[config.mk]
export PLATFORM = asap7
export DESIGN_NAME = picobello_eoc_responder_flat
export DESIGN_NICKNAME = d
export VERILOG_FILES = /design/src/rtl/picobello_eoc_responder_if.sv /design/src/rtl/picobello_eoc_responder.sv /design/src/flat_wrapper.sv
export SDC_FILE = /design/constraint.sdc
export NUM_CORES = 1
export LEC_CHECK = 0
export BUFFER_PORTS_ARGS = -buffer_cell BUFx2_ASAP7_75t_R
export CORE_MARGIN = 1.2
export CORE_UTILIZATION = 40
export CORNER = TC
export CTS_CLUSTER_SIZE = 8
export DETAILED_ROUTE_END_ITERATION = 16
export PLACE_DENSITY = 0.67
export SLEW_MARGIN = 20
export SYNTH_ARGS = -nofsm -noshare
export SYNTH_HDL_FRONTEND = slang
export SYNTH_SLANG_ARGS = --single-unit
[constraint.sdc]
# times in ps, capacitances in fF
create_clock -name clk_i -period 300 [get_ports clk_i]
set_input_delay 30 -clock clk_i [delete_from_list [all_inputs] [get_ports clk_i]]
set_output_delay 30 -clock clk_i [all_outputs]
set_load 10 [all_outputs]
[src/rtl/picobello_eoc_responder_if.sv]
// Register-bus interface of the picobello EOC responder.
// Zero-wait-state request/response bus: the slave answers in the request cycle.
//   valid  master->slave  request valid
//   write  master->slave  1 = write, 0 = read
//   addr   master->slave  byte address, word aligned
//   wdata  master->slave  write data
//   wstrb  master->slave  byte strobes
//   ready  slave->master  request accepted (same cycle as valid)
//   rdata  slave->master  read data, valid with ready
//   error  slave->master  unmapped address or illegal access
interface picobello_eoc_responder_if #(
    parameter int unsigned AddrWidth = 8
) ();

    logic                 valid;
    logic                 write;
    logic [AddrWidth-1:0] addr;
    logic [31:0]          wdata;
    logic [3:0]           wstrb;
    logic                 ready;
    logic [31:0]          rdata;
    logic                 error;

    modport master (
        output valid, write, addr, wdata, wstrb,
        input  ready, rdata, error
    );

    modport slave (
        input  valid, write, addr, wdata, wstrb,
        output ready, rdata, error
    );

endinterface

[src/rtl/picobello_eoc_responder.sv]
// Device-side end-of-computation (EOC) responder.
// Host software writes its return code over the register bus, clusters report completion
// through cluster_done_i; once armed, the block raises a sticky eoc_o with the latched
// exit code and a single-cycle eoc_irq_o on entry to DONE.
//
// Ports:
//   clk_i           clock
//   rst_ni          asynchronous reset, active low
//   reg_bus         register-bus slave (see picobello_eoc_responder_if)
//   cluster_done_i  per-cluster done pulses, OR'd into DONE_MASK
//   eoc_o           computation finished (level, sticky until CTRL.clear)
//   exit_code_o     latched exit code
//   eoc_irq_o       one-cycle pulse in the first DONE cycle
//
// Register map (byte addresses):
//   0x00 EOC       W: needs wstrb=4'hF; wdata[0]=done, wdata[31:1]=code. R: {exit_code, eoc}
//   0x04 DONE_MASK W1S (byte strobes honoured), R: mask
//   0x08 EXPECT    RW (byte strobes honoured)
//   0x0C STATUS    RO: [0]=eoc [1]=all_done [2]=timeout [4:3]=state; writes -> error
//   0x10 CTRL      WO (byte 0 strobe): [0]=arm [1]=clear; reads return 0
//   other          error, rdata=0
// State encoding in STATUS[4:3]: 0=IDLE 1=ARMED 2=WAIT_CLUSTERS 3=DONE.
//
// Optional feature: define PB_EOC_TIMEOUT_EN to enable a watchdog that forces DONE with
// exit code 31'h7FFF_FFFF after TimeoutCycles cycles in ARMED/WAIT_CLUSTERS.
module picobello_eoc_responder #(
    parameter int unsigned NumClusters   = 16,
    parameter int unsigned AddrWidth     = 8,
    parameter int unsigned TimeoutCycles = 32'd16777216
) (
    input  logic                   clk_i,
    input  logic                   rst_ni,
    picobello_eoc_responder_if.slave reg_bus,
    input  logic [NumClusters-1:0] cluster_done_i,
    output logic                   eoc_o,
    output logic [30:0]            exit_code_o,
    output logic                   eoc_irq_o
);

    localparam logic [1:0] StIdle  = 2'd0;
    localparam logic [1:0] StArmed = 2'd1;
    localparam logic [1:0] StWait  = 2'd2;
    localparam logic [1:0] StDone  = 2'd3;

    localparam logic [AddrWidth-1:0] AddrEoc    = AddrWidth'(32'h00);
    localparam logic [AddrWidth-1:0] AddrMask   = AddrWidth'(32'h04);
    localparam logic [AddrWidth-1:0] AddrExpect = AddrWidth'(32'h08);
    localparam logic [AddrWidth-1:0] AddrStatus = AddrWidth'(32'h0C);
    localparam logic [AddrWidth-1:0] AddrCtrl   = AddrWidth'(32'h10);

    logic [1:0]             state_q, state_d;
    logic [NumClusters-1:0] done_mask_q, done_mask_d;
    logic [NumClusters-1:0] expect_q, expect_d;
    logic [30:0]            exit_code_q, exit_code_d;
    logic                   irq_q, irq_d;
    logic                   timeout_flag;

    logic sel_eoc, sel_mask, sel_expect, sel_status, sel_ctrl;
    logic wr_req, strb_full;
    logic eoc_wr, ctrl_wr, do_arm, do_clear;
    logic all_done, all_done_post;
    logic [31:0]            byte_mask;
    logic [31:0]            wdata_masked;
    logic [NumClusters-1:0] w1s_bits;

    // ---------------------------------------------------------------------------------------
    // Request decode
    // ---------------------------------------------------------------------------------------
    always_comb begin
        sel_eoc      = (reg_bus.addr == AddrEoc);
        sel_mask     = (reg_bus.addr == AddrMask);
        sel_expect   = (reg_bus.addr == AddrExpect);
        sel_status   = (reg_bus.addr == AddrStatus);
        sel_ctrl     = (reg_bus.addr == AddrCtrl);
        wr_req       = reg_bus.valid & reg_bus.write;
        strb_full    = (reg_bus.wstrb == 4'hF);
        byte_mask    = {{8{reg_bus.wstrb[3]}}, {8{reg_bus.wstrb[2]}},
                        {8{reg_bus.wstrb[1]}}, {8{reg_bus.wstrb[0]}}};
        wdata_masked = reg_bus.wdata & byte_mask;
        eoc_wr       = wr_req & sel_eoc & strb_full;
        ctrl_wr      = wr_req & sel_ctrl & reg_bus.wstrb[0];
        do_arm       = ctrl_wr & reg_bus.wdata[0];
        do_clear     = ctrl_wr & reg_bus.wdata[1];
        w1s_bits     = (wr_req & sel_mask) ? wdata_masked[NumClusters-1:0] : '0;
    end

    assign all_done = ((done_mask_q & expect_q) == expect_q);

    // ---------------------------------------------------------------------------------------
    // Bus response (combinational, zero wait states)
    // ---------------------------------------------------------------------------------------
    assign reg_bus.ready = reg_bus.valid;

    always_comb begin
        reg_bus.rdata = '0;
        reg_bus.error = 1'b0;
        if (reg_bus.valid) begin
            if (sel_eoc) begin
                if (reg_bus.write) reg_bus.error = ~strb_full;
                else               reg_bus.rdata = {exit_code_q, eoc_o};
            end else if (sel_mask) begin
                if (!reg_bus.write) reg_bus.rdata = 32'(done_mask_q);
            end else if (sel_expect) begin
                if (!reg_bus.write) reg_bus.rdata = 32'(expect_q);
            end else if (sel_status) begin
                if (reg_bus.write) reg_bus.error = 1'b1;
                else reg_bus.rdata = {27'd0, state_q, timeout_flag, all_done, eoc_o};
            end else if (sel_ctrl) begin
                reg_bus.rdata = '0;
            end else begin
                reg_bus.error = 1'b1;
            end
        end
    end

    // ---------------------------------------------------------------------------------------
    // Watchdog (optional)
    // ---------------------------------------------------------------------------------------
`ifdef PB_EOC_TIMEOUT_EN
    logic [31:0] cnt_q, cnt_d;
    logic        timeout_q, timeout_d;
    logic        cnt_run;
    logic        cnt_expired;

    assign cnt_run      = (state_q == StArmed) || (state_q == StWait);
    assign cnt_expired  = cnt_run && (cnt_q == 32'(TimeoutCycles - 1));
    assign timeout_flag = timeout_q;

    always_ff @(posedge clk_i or negedge rst_ni) begin
        if (!rst_ni) begin
            cnt_q     <= '0;
            timeout_q <= 1'b0;
        end else begin
            cnt_q     <= cnt_d;
            timeout_q <= timeout_d;
        end
    end
`else
    logic unused_timeout_cfg;
    assign unused_timeout_cfg = ^(32'(TimeoutCycles));
    assign timeout_flag       = 1'b0;
`endif

    // ---------------------------------------------------------------------------------------
    // Next-state logic
    // ---------------------------------------------------------------------------------------
    always_comb begin
        state_d     = state_q;
        exit_code_d = exit_code_q;
        done_mask_d = done_mask_q | cluster_done_i | w1s_bits;
        expect_d    = expect_q;
        if (wr_req && sel_expect) begin
            expect_d = (expect_q & ~byte_mask[NumClusters-1:0]) |
                       wdata_masked[NumClusters-1:0];
        end
        // The EOC decision sees the mask including this cycle's cluster/W1S sets.
        all_done_post = ((done_mask_d & expect_q) == expect_q);

        case (state_q)
            StIdle: begin
                if (do_arm) state_d = StArmed;
            end
            StArmed: begin
                if (eoc_wr && reg_bus.wdata[0]) begin
                    exit_code_d = reg_bus.wdata[31:1];
                    state_d     = all_done_post ? StDone : StWait;
                end
            end
            StWait: begin
                if (all_done) state_d = StDone;
            end
            default: ;
        endcase

`ifdef PB_EOC_TIMEOUT_EN
        timeout_d = timeout_q;
        cnt_d     = cnt_run ? cnt_q + 32'd1 : '0;
        // A normal transition in the expiry cycle wins over the watchdog.
        if (cnt_expired && (state_d == state_q)) begin
            state_d     = StDone;
            exit_code_d = 31'h7FFF_FFFF;
            timeout_d   = 1'b1;
        end
`endif

        // Clear overrides everything else, including a simultaneous arm.
        if (do_clear) begin
            state_d     = StIdle;
            done_mask_d = '0;
            exit_code_d = '0;
`ifdef PB_EOC_TIMEOUT_EN
            timeout_d   = 1'b0;
            cnt_d       = '0;
`endif
        end

        irq_d = (state_d == StDone) && (state_q != StDone);
    end

    always_ff @(posedge clk_i or negedge rst_ni) begin
        if (!rst_ni) begin
            state_q     <= StIdle;
            done_mask_q <= '0;
            expect_q    <= '0;
            exit_code_q <= '0;
            irq_q       <= 1'b0;
        end else begin
            state_q     <= state_d;
            done_mask_q <= done_mask_d;
            expect_q    <= expect_d;
            exit_code_q <= exit_code_d;
            irq_q       <= irq_d;
        end
    end

    assign eoc_o       = (state_q == StDone);
    assign exit_code_o = exit_code_q;
    assign eoc_irq_o   = irq_q;

endmodule
[src/flat_wrapper.sv]
// flat-port wrapper written by rule: the top's interface ports become plain ports
module picobello_eoc_responder_flat 
#(
    parameter int unsigned NumClusters   = 16,
    parameter int unsigned AddrWidth     = 8,
    parameter int unsigned TimeoutCycles = 32'd16777216
)
  (clk_i, rst_ni, cluster_done_i, eoc_o, exit_code_o, eoc_irq_o, reg_bus_valid, reg_bus_write, reg_bus_addr, reg_bus_wdata, reg_bus_wstrb, reg_bus_ready, reg_bus_rdata, reg_bus_error);
  picobello_eoc_responder_if #(.AddrWidth(AddrWidth)) reg_bus_i ();
  input  logic clk_i;
  input  logic rst_ni;
  input  logic [NumClusters-1:0] cluster_done_i;
  output logic eoc_o;
  output logic [30:0] exit_code_o;
  output logic eoc_irq_o;
  input wire logic [$bits(reg_bus_i.valid)-1:0] reg_bus_valid;
  input wire logic [$bits(reg_bus_i.write)-1:0] reg_bus_write;
  input wire logic [$bits(reg_bus_i.addr)-1:0] reg_bus_addr;
  input wire logic [$bits(reg_bus_i.wdata)-1:0] reg_bus_wdata;
  input wire logic [$bits(reg_bus_i.wstrb)-1:0] reg_bus_wstrb;
  output wire logic [$bits(reg_bus_i.ready)-1:0] reg_bus_ready;
  output wire logic [$bits(reg_bus_i.rdata)-1:0] reg_bus_rdata;
  output wire logic [$bits(reg_bus_i.error)-1:0] reg_bus_error;
  assign reg_bus_i.valid = reg_bus_valid;
  assign reg_bus_i.write = reg_bus_write;
  assign reg_bus_i.addr = reg_bus_addr;
  assign reg_bus_i.wdata = reg_bus_wdata;
  assign reg_bus_i.wstrb = reg_bus_wstrb;
  assign reg_bus_ready = reg_bus_i.ready;
  assign reg_bus_rdata = reg_bus_i.rdata;
  assign reg_bus_error = reg_bus_i.error;
  picobello_eoc_responder #(.NumClusters(NumClusters), .AddrWidth(AddrWidth), .TimeoutCycles(TimeoutCycles)) u_core (.clk_i(clk_i), .rst_ni(rst_ni), .reg_bus(reg_bus_i), .cluster_done_i(cluster_done_i), .eoc_o(eoc_o), .exit_code_o(exit_code_o), .eoc_irq_o(eoc_irq_o));
endmodule
==> reports/qor.yml, run 1 <==
placement:
  gp_congestion: 0.581
  dp_slack_ps: -56.9
  io_buffer_count: 130
  dp_hpwl_um: 1270
global_route:
  grt_pass1_wl_um: 2670
  grt_pass1_vias: 5370
  grt-ovfl-total: 0
  grt_max_degree: 47
  grt_util_all_layers: 0.0981
floorplanning:
  die_h_um: 14.6
  core_area_um2: 144
  die-area_um2: 214
  die_w_um: 14.6
  rows: 44
  initial_utilization: 0.416
  io_pins: 131
finish:
  final_nets: 851
  postLayoutCoreUtil: 0.622
  areaGrowthSynthToFinish_pct: 49.7
  fill_cells: 733
  diodes: 0
  drive_gt1_frac: 0.457
clock_network:
  cts_buffers: 9
  cts.clk_slew.worst_paths_ps: 23
  cts_root_buf: "BUFx4"
  clockBufferDepth: 2
  htreeDepth: 3
  clk_latency_ps: 63
  cts_tree: "done"
  cts_sinks: 66
sta:
  finalMaxSlewViolations: 0
  setup_viol: 27
  fmax_mhz: 2880
  period_needed_ps: 347
  tns_ps: -265
  hold_violations: 0
  skew_ps: 4.10
  rsz0062_at_grt: "yes"
  worst_slack_ps: -46.9
  worst_slew_pin_slew_ps: 105
  finalCritPeriodShare: 1.16
  slew_headroom: 0.673
setup_path:
  crit_path_start: "u_core.expect_q[10]"
  cp-end-kind: "primary output"
  cp-start-kind: "register"
  crit_required_ps: 270
  reg2reg_from: "u_core.expect_q[10]"
  cp_max_fo: 3
  worstPathArrival_ps: 317
  critPathKind: "reg2out"
synth:
  synth_top_cell_by_area: "DFFASRHQNx1"
  synth.area.top_cells: "DFFASRHQNx1 42%, NOR2x1 11%, AO21x1 8.0%"
  syn_area_um2: 60.0
  synth_top_cell_area_share: 0.417
  yosys_register_bits: 66
  yosysSeqAreaShare: 0.417
  synth_cell_types: 29
  synth_cells: 489
  syn_avg_cell_area_um2: 0.123
  yosysWarnings: 1
job:
  cap_violations: 0
route:
  route.detailed.drc: 0
  vias_per_cell: 6.28
  drtPass1Iterations: 4
  wl_m3_um: 831
  wl_per_cell_um: 1.96
  m2_length_um: 595
  postRouteAntennaNets: 0
  m4_length_um: 222
  wirelength_um: 1730
  drt_iter0_markers: 159
  vias: 5530
worst_hold_path:
  holdCritStartpoint: "reg_bus_wdata[31]"
  hp-class: "in2reg"
status:
  violations: "negative setup slack"
  outcome: "complete, but fails checks"
power_and_ir_drop:
  ir_worst_vdd_mv: 2.24
  p_per_area_nw_per_um2: 5570
  total_leakage_power_nw: 100
-- worst paths after layout --
check,to,slack [ps],depth (start not counted)
setup / recovery,reg_bus_rdata[1],-47,7
hold / removal,u_core.exit_code_o[30],3,3
setup reg to reg,u_core.eoc_irq_o,3,8
hold reg to reg,u_core.expect_q[14],77,2
max in group asynchronous,u_core.expect_q[15],244,4
min in group asynchronous,u_core.eoc_irq_o,12,4
-- state kept, by name, summed over array words and instances (netlist names) --
signal,cells
u_core.done_mask_q,16
u_core.eoc_irq_o,1
u_core.state_q,2
u_core.exit_code_o,31
u_core.expect_q,16
-- power breakdown --
part | internal (W) | total [W] | switching (W)
sequential | 0.000206 | 0.000209 | 0.00000298
clock | 0.000121 | 0.000213 | 0.0000916
combinational | 0.0000341 | 0.0000784 | 0.0000442
total | 0.000361 | 0.000500 | 0.000139
-- cell usage in the layout, fill, tap and decap left out, types with 3 or more instances in the layout --
master,count
NOR2x1,51
OA21x2,8
OR2x2,20
INVx2,3
OR4x1,8
AO21x1,55
BUFx10,3
BUFx2,143
OA211x2,15
INVx1,99
BUFx3,53
NOR2x2,22
DFFASRHQNx1,66
BUFx4f,5
OR3x1,26
NAND2x1,9
TIEHIx1,66
AND2x4,4
AND2x2,15
AND3x1,9
BUFx6f,50
AOI21x1,18
AO22x1,6
AND4x1,3
BUFx8,3
BUFx4,9
AO221x1,4
-- cells in the mapped netlist --
cell,count
AO32x1,2
NOR2x1,73
AND2x2,19
BUFx6f,2
OR4x1,8
NAND3x1,2
AND3x1,9
DFFASRHQNx1,66
AO21x1,55
OR2x2,20
INVx8,1
AO22x1,8
OA211x2,15
OR3x1,27
AOI21x1,18
BUFx3,1
NOR3x1,1
OA222x2,1
OR5x1,4
OA21x2,8
BUFx2,25
TIEHIx1,1
OAI22x1,1
AO221x1,4
AND4x1,3
NAND2x1,9
OA22x2,2
INVx1,102
AOI211x1,2
-- layer usage --
| layer | share of wire | global-route usage | up-vias |
|---|---|---|---|
| M1 | - | - | 2100 |
| M3 | 0.48 | 0.196 | 391 |
| M6 | 0 | 0 | 0 |
| M4 | 0.13 | 0.0413 | 77 |
| M5 | 0.045 | 0.0327 | 0 |
| M2 | 0.34 | 0.210 | 2962 |
| M7 | 0 | 0 | - |
-- metrics by stage --
stage	instances	total power [W]	instance area (um^2)	hold WS (ps)
after CTS	866	0.000497	87.3	0.403
after floorplan	554	0.000249	64.4	8.84
after detailed placement	799	0.000280	79.6	47.2
after global placement	799	0.000279	79.6	47.7
final	880	0.000500	89.8	3.43
after global routing	880	0.000514	89.8	0.183
-- area by class of cell --
type	count	area [um^2]	share of cell area
flip-flops and latches	66	25.0	0.279
multi-input cells	291	29.7	0.331
clock buffers	16	2.00	0.0222
repair buffers	250	23.0	0.256
tie cells	66	2.89	0.0321
well taps	88	2.57	0.0286
inverters	103	4.65	0.0518
-- worst max-delay path: stages (launching register included) --
cell and delay [ps]:
DFFASRHQNx1 67, INVx2 14, AO22x2 28, AO221x1 32, OR4x1 45, OA21x2 28, NOR2x1 13, BUFx6f 25
-- kinds of logic (layout without fill, tap and decap cells) --
family	count (synthesis)	after routing	synth area share
flip-flops	66	66	0.417
other	1	66	0.000729
AND/OR/NAND/NOR	175	175	0.263
AO/OA/AOI/OAI	116	116	0.205
buffers and inverters	131	369	0.114
-- timing repair --
item	in CTS	in global routing
hold endpoints to repair	51	16
endpoints found under the setup margin	33	34
pin swaps	17	18
resized for setup	73	53
setup buffers	16	3
gates cloned	2	1
hold buffers	33	13
(Power assumes the default switching activity.)
==> inputs of run 2 (changes only) <==
SKIP_LAST_GASP = 1   (was unset)
==> run 2 against run 1 <==
Against the previous run: the flow still finishes with violations (negative setup slack); wire length rose by 0.23%; register-to-register slack barely moved; final area fell by 0.31%; power fell by 0.22%; setup slack got worse by 0.68 ps; die area did not move; critical path depth did not move.
==> reports/qor.yml, run 2 (synthesized netlist as in run 1, its figures left out) <==
power_and_ir_drop:
  finalPower_w: 0.000499  # was 0.000500 W
  p_per_area_nw_per_um2: 5570  # about the same
  total_leakage_power_nw: 99.2  # was 100 nW
  ir_worst_vdd_mv: 2.46  # was 2.24 mV
finish:
  layout_common_cells: "144 x BUFx2, 99 x INVx1, 66 x DFFASRHQNx1, 66 x TIEHIx1, 57 x BUFx3"  # was 143 x BUFx2, 99 x INVx1, 66 x DFFASRHQNx1, 66 x TIEHIx1, 55 x AO21x1
  areaGrowthSynthToFinish_pct: 49.3  # was 49.7%
  postLayoutCoreUtil: 0.620  # was 0.622
  final_nets: 851  # unchanged
  largest_reg_flops: 31  # unchanged
  final_common_cell: "BUFx2"  # unchanged
  drive_gt1_frac: 0.457  # unchanged
  diodes: 0  # unchanged
  stdcell_count: 880  # unchanged
  fill_cells: 733  # unchanged
floorplanning:
  die_w_um: 14.6  # unchanged
  core_area_um2: 144  # unchanged
  initial_utilization: 0.416  # unchanged
  io_pins: 131  # unchanged
  rows: 44  # unchanged
  die-area_um2: 214  # unchanged
  die_h_um: 14.6  # unchanged
job:
  cap_violations: 0  # unchanged
placement:
  dp_hpwl_um: 1270  # unchanged
  placed_cells: 799  # unchanged
  gp_congestion: 0.581  # unchanged
  io_buffer_count: 130  # unchanged
global_route:
  grt_max_degree: 47  # unchanged
  grt_pass1_vias: 5368  # was 5370
  grt_util_all_layers: 0.0981  # about the same
  grt_pass1_wl_um: 2670  # about the same
  grt-ovfl-total: 0  # unchanged
setup_path:
  crit_required_ps: 270  # about the same
  cp_max_fo: 2  # was 3
  critPathBufInv: 2  # unchanged
  slowest_delay_ps: 64  # was 67 ps
  crit_top_cell: "OR4x1"
  cp_top_family: "simple AND/OR/NAND/NOR gates"  # was compound AO/OA/AOI/OAI gates
  worstPathArrival_ps: 318  # was 317 ps
  critPathKind: "reg2out"  # unchanged
  cp_cell_sequence: "INVx1 -> AO22x1 -> OR4x1 -> OR4x1 -> OA21x2 -> NOR2x1 -> BUFx6f"  # was INVx2 -> AO22x2 -> AO221x1 -> OR4x1 -> OA21x2 -> NOR2x1 -> BUFx6f
  cp-end-kind: "primary output"  # unchanged
  slowest_stage: "DFFASRHQNx1"  # unchanged
  cp-start-kind: "register"  # unchanged
sta:
  hold_violations: 0  # unchanged
  fmax_mhz: 2880  # about the same
  skew_ps: 4.29  # was 4.10 ps
  slew_headroom: 0.642  # was 0.673
  worst_slack_ps: -47.6  # was -46.9 ps
  finalCritPeriodShare: 1.16  # about the same
  holdWs_ps: 3.45  # was 3.43 ps
  finalMaxSlewViolations: 0  # unchanged
  setup_viol: 34  # was 27
  rsz0062_at_grt: "yes"  # unchanged
  worst_slew_pin_slew_ps: 115  # was 105 ps
  tns_ps: -295  # was -265 ps
  period_needed_ps: 348  # was 347 ps
clock_network:
  cts.clk_slew.worst_paths_ps: 22  # was 23 ps
  cts_root_buf: "BUFx4"  # unchanged
  cts_tree: "done"  # unchanged
  clockBufferDepth: 2  # unchanged
  cts_sinks: 66  # unchanged
  htreeDepth: 3  # unchanged
  clk_latency_ps: 63  # about the same
  cts_buffers: 9  # unchanged
status:
  outcome: "complete, but fails checks"  # unchanged
  violations: "negative setup slack"  # unchanged
route:
  postRouteAntennaNets: 0  # unchanged
  drt_iter0_markers: 131  # was 159
  m4_length_um: 213  # was 222 um
  wirelength_um: 1730  # about the same
  vias: 5493  # was 5530
  route.detailed.drc: 0  # unchanged
  m2_length_um: 609  # was 595 um
  wl_per_cell_um: 1.97  # was 1.96 um
  wl_m3_um: 831  # unchanged
  drtPass1Iterations: 4  # unchanged
  vias_per_cell: 6.24  # was 6.28
worst_hold_path:
  hp-class: "in2reg"  # unchanged
==> run 2: cell types whose count changed in the layout (fill, tap and decap cells not counted) <==
cell | before | now
BUFx3 | 53 | 57
BUFx6f | 50 | 46
BUFx4f | 5 | 4
BUFx2 | 143 | 144
==> run 2: worst reg2reg max path, stage by stage, from the launching register on <==
cell	delay, ps
DFFASRHQNx1	64
INVx1	15
AO22x1	28
OR4x1	40
OR4x1	41
BUFx3	23
OA21x2	23
AO21x1	27
AOI211x1	17
==> run 2: layout make-up <==
| type | instances | area [um^2] | area share |
|---|---|---|---|
| clock buffers | 16 | 2.00 | 0.0223 |
| inverters | 103 | 4.65 | 0.0519 |
| multi-input cells | 291 | 29.7 | 0.332 |
| flip-flops and latches | 66 | 25.0 | 0.279 |
| well taps | 88 | 2.57 | 0.0287 |
| tie cells | 66 | 2.89 | 0.0322 |
| repair buffers | 250 | 22.7 | 0.254 |
==> run 2: repair_timing <==
action	in CTS	in global routing
gates cloned	2	1
gates resized for setup	73	43
hold buffers	33	13
pin swaps	16	10
setup buffers	16	3
hold endpoints to repair	51	16
endpoints found under the setup margin	33	34
==> run 2: final timing paths <==
path	from	to	slack (ps)	cells after the start
min in group asynchronous	rst_ni	u_core.eoc_irq_o	11	4
max in group asynchronous	rst_ni	u_core.done_mask_q[5]	243	4
worst max register to register	u_core.expect_q[13]	u_core.eoc_irq_o	3	8
worst min register to register	u_core.expect_q[14]	u_core.expect_q[14]	77	2
worst max-delay path	u_core.expect_q[13]	reg_bus_rdata[1]	-48	7
worst min-delay path	reg_bus_wdata[31]	u_core.exit_code_o[30]	3	3
==> run 2: power by group <==
part / internal, W / switching [W]
registers: 0.000206 / 0.00000299
clock network: 0.000121 / 0.0000908
logic: 0.0000337 / 0.0000442
==> run 2: layer usage <==
| layer | part of all wire | GRT usage | up-vias |
|---|---|---|---|
| M7 | 0 | 0 | - |
| M6 | 0 | 0 | 0 |
| M5 | 0.044 | 0.0327 | 0 |
| M4 | 0.12 | 0.0413 | 76 |
| M3 | 0.48 | 0.196 | 389 |
| M2 | 0.35 | 0.210 | 2928 |
| M1 | - | - | 2100 |
==> run 2: stage by stage <==
stage               cell area [um^2]  setup slack [ps]
detailed placement              79.6             -56.9
global route                    89.5             -56.2
CTS                             87.3             -47.5
finish                          89.5             -47.6
floorplan                       64.4             -30.5
global placement                79.6             -49.2
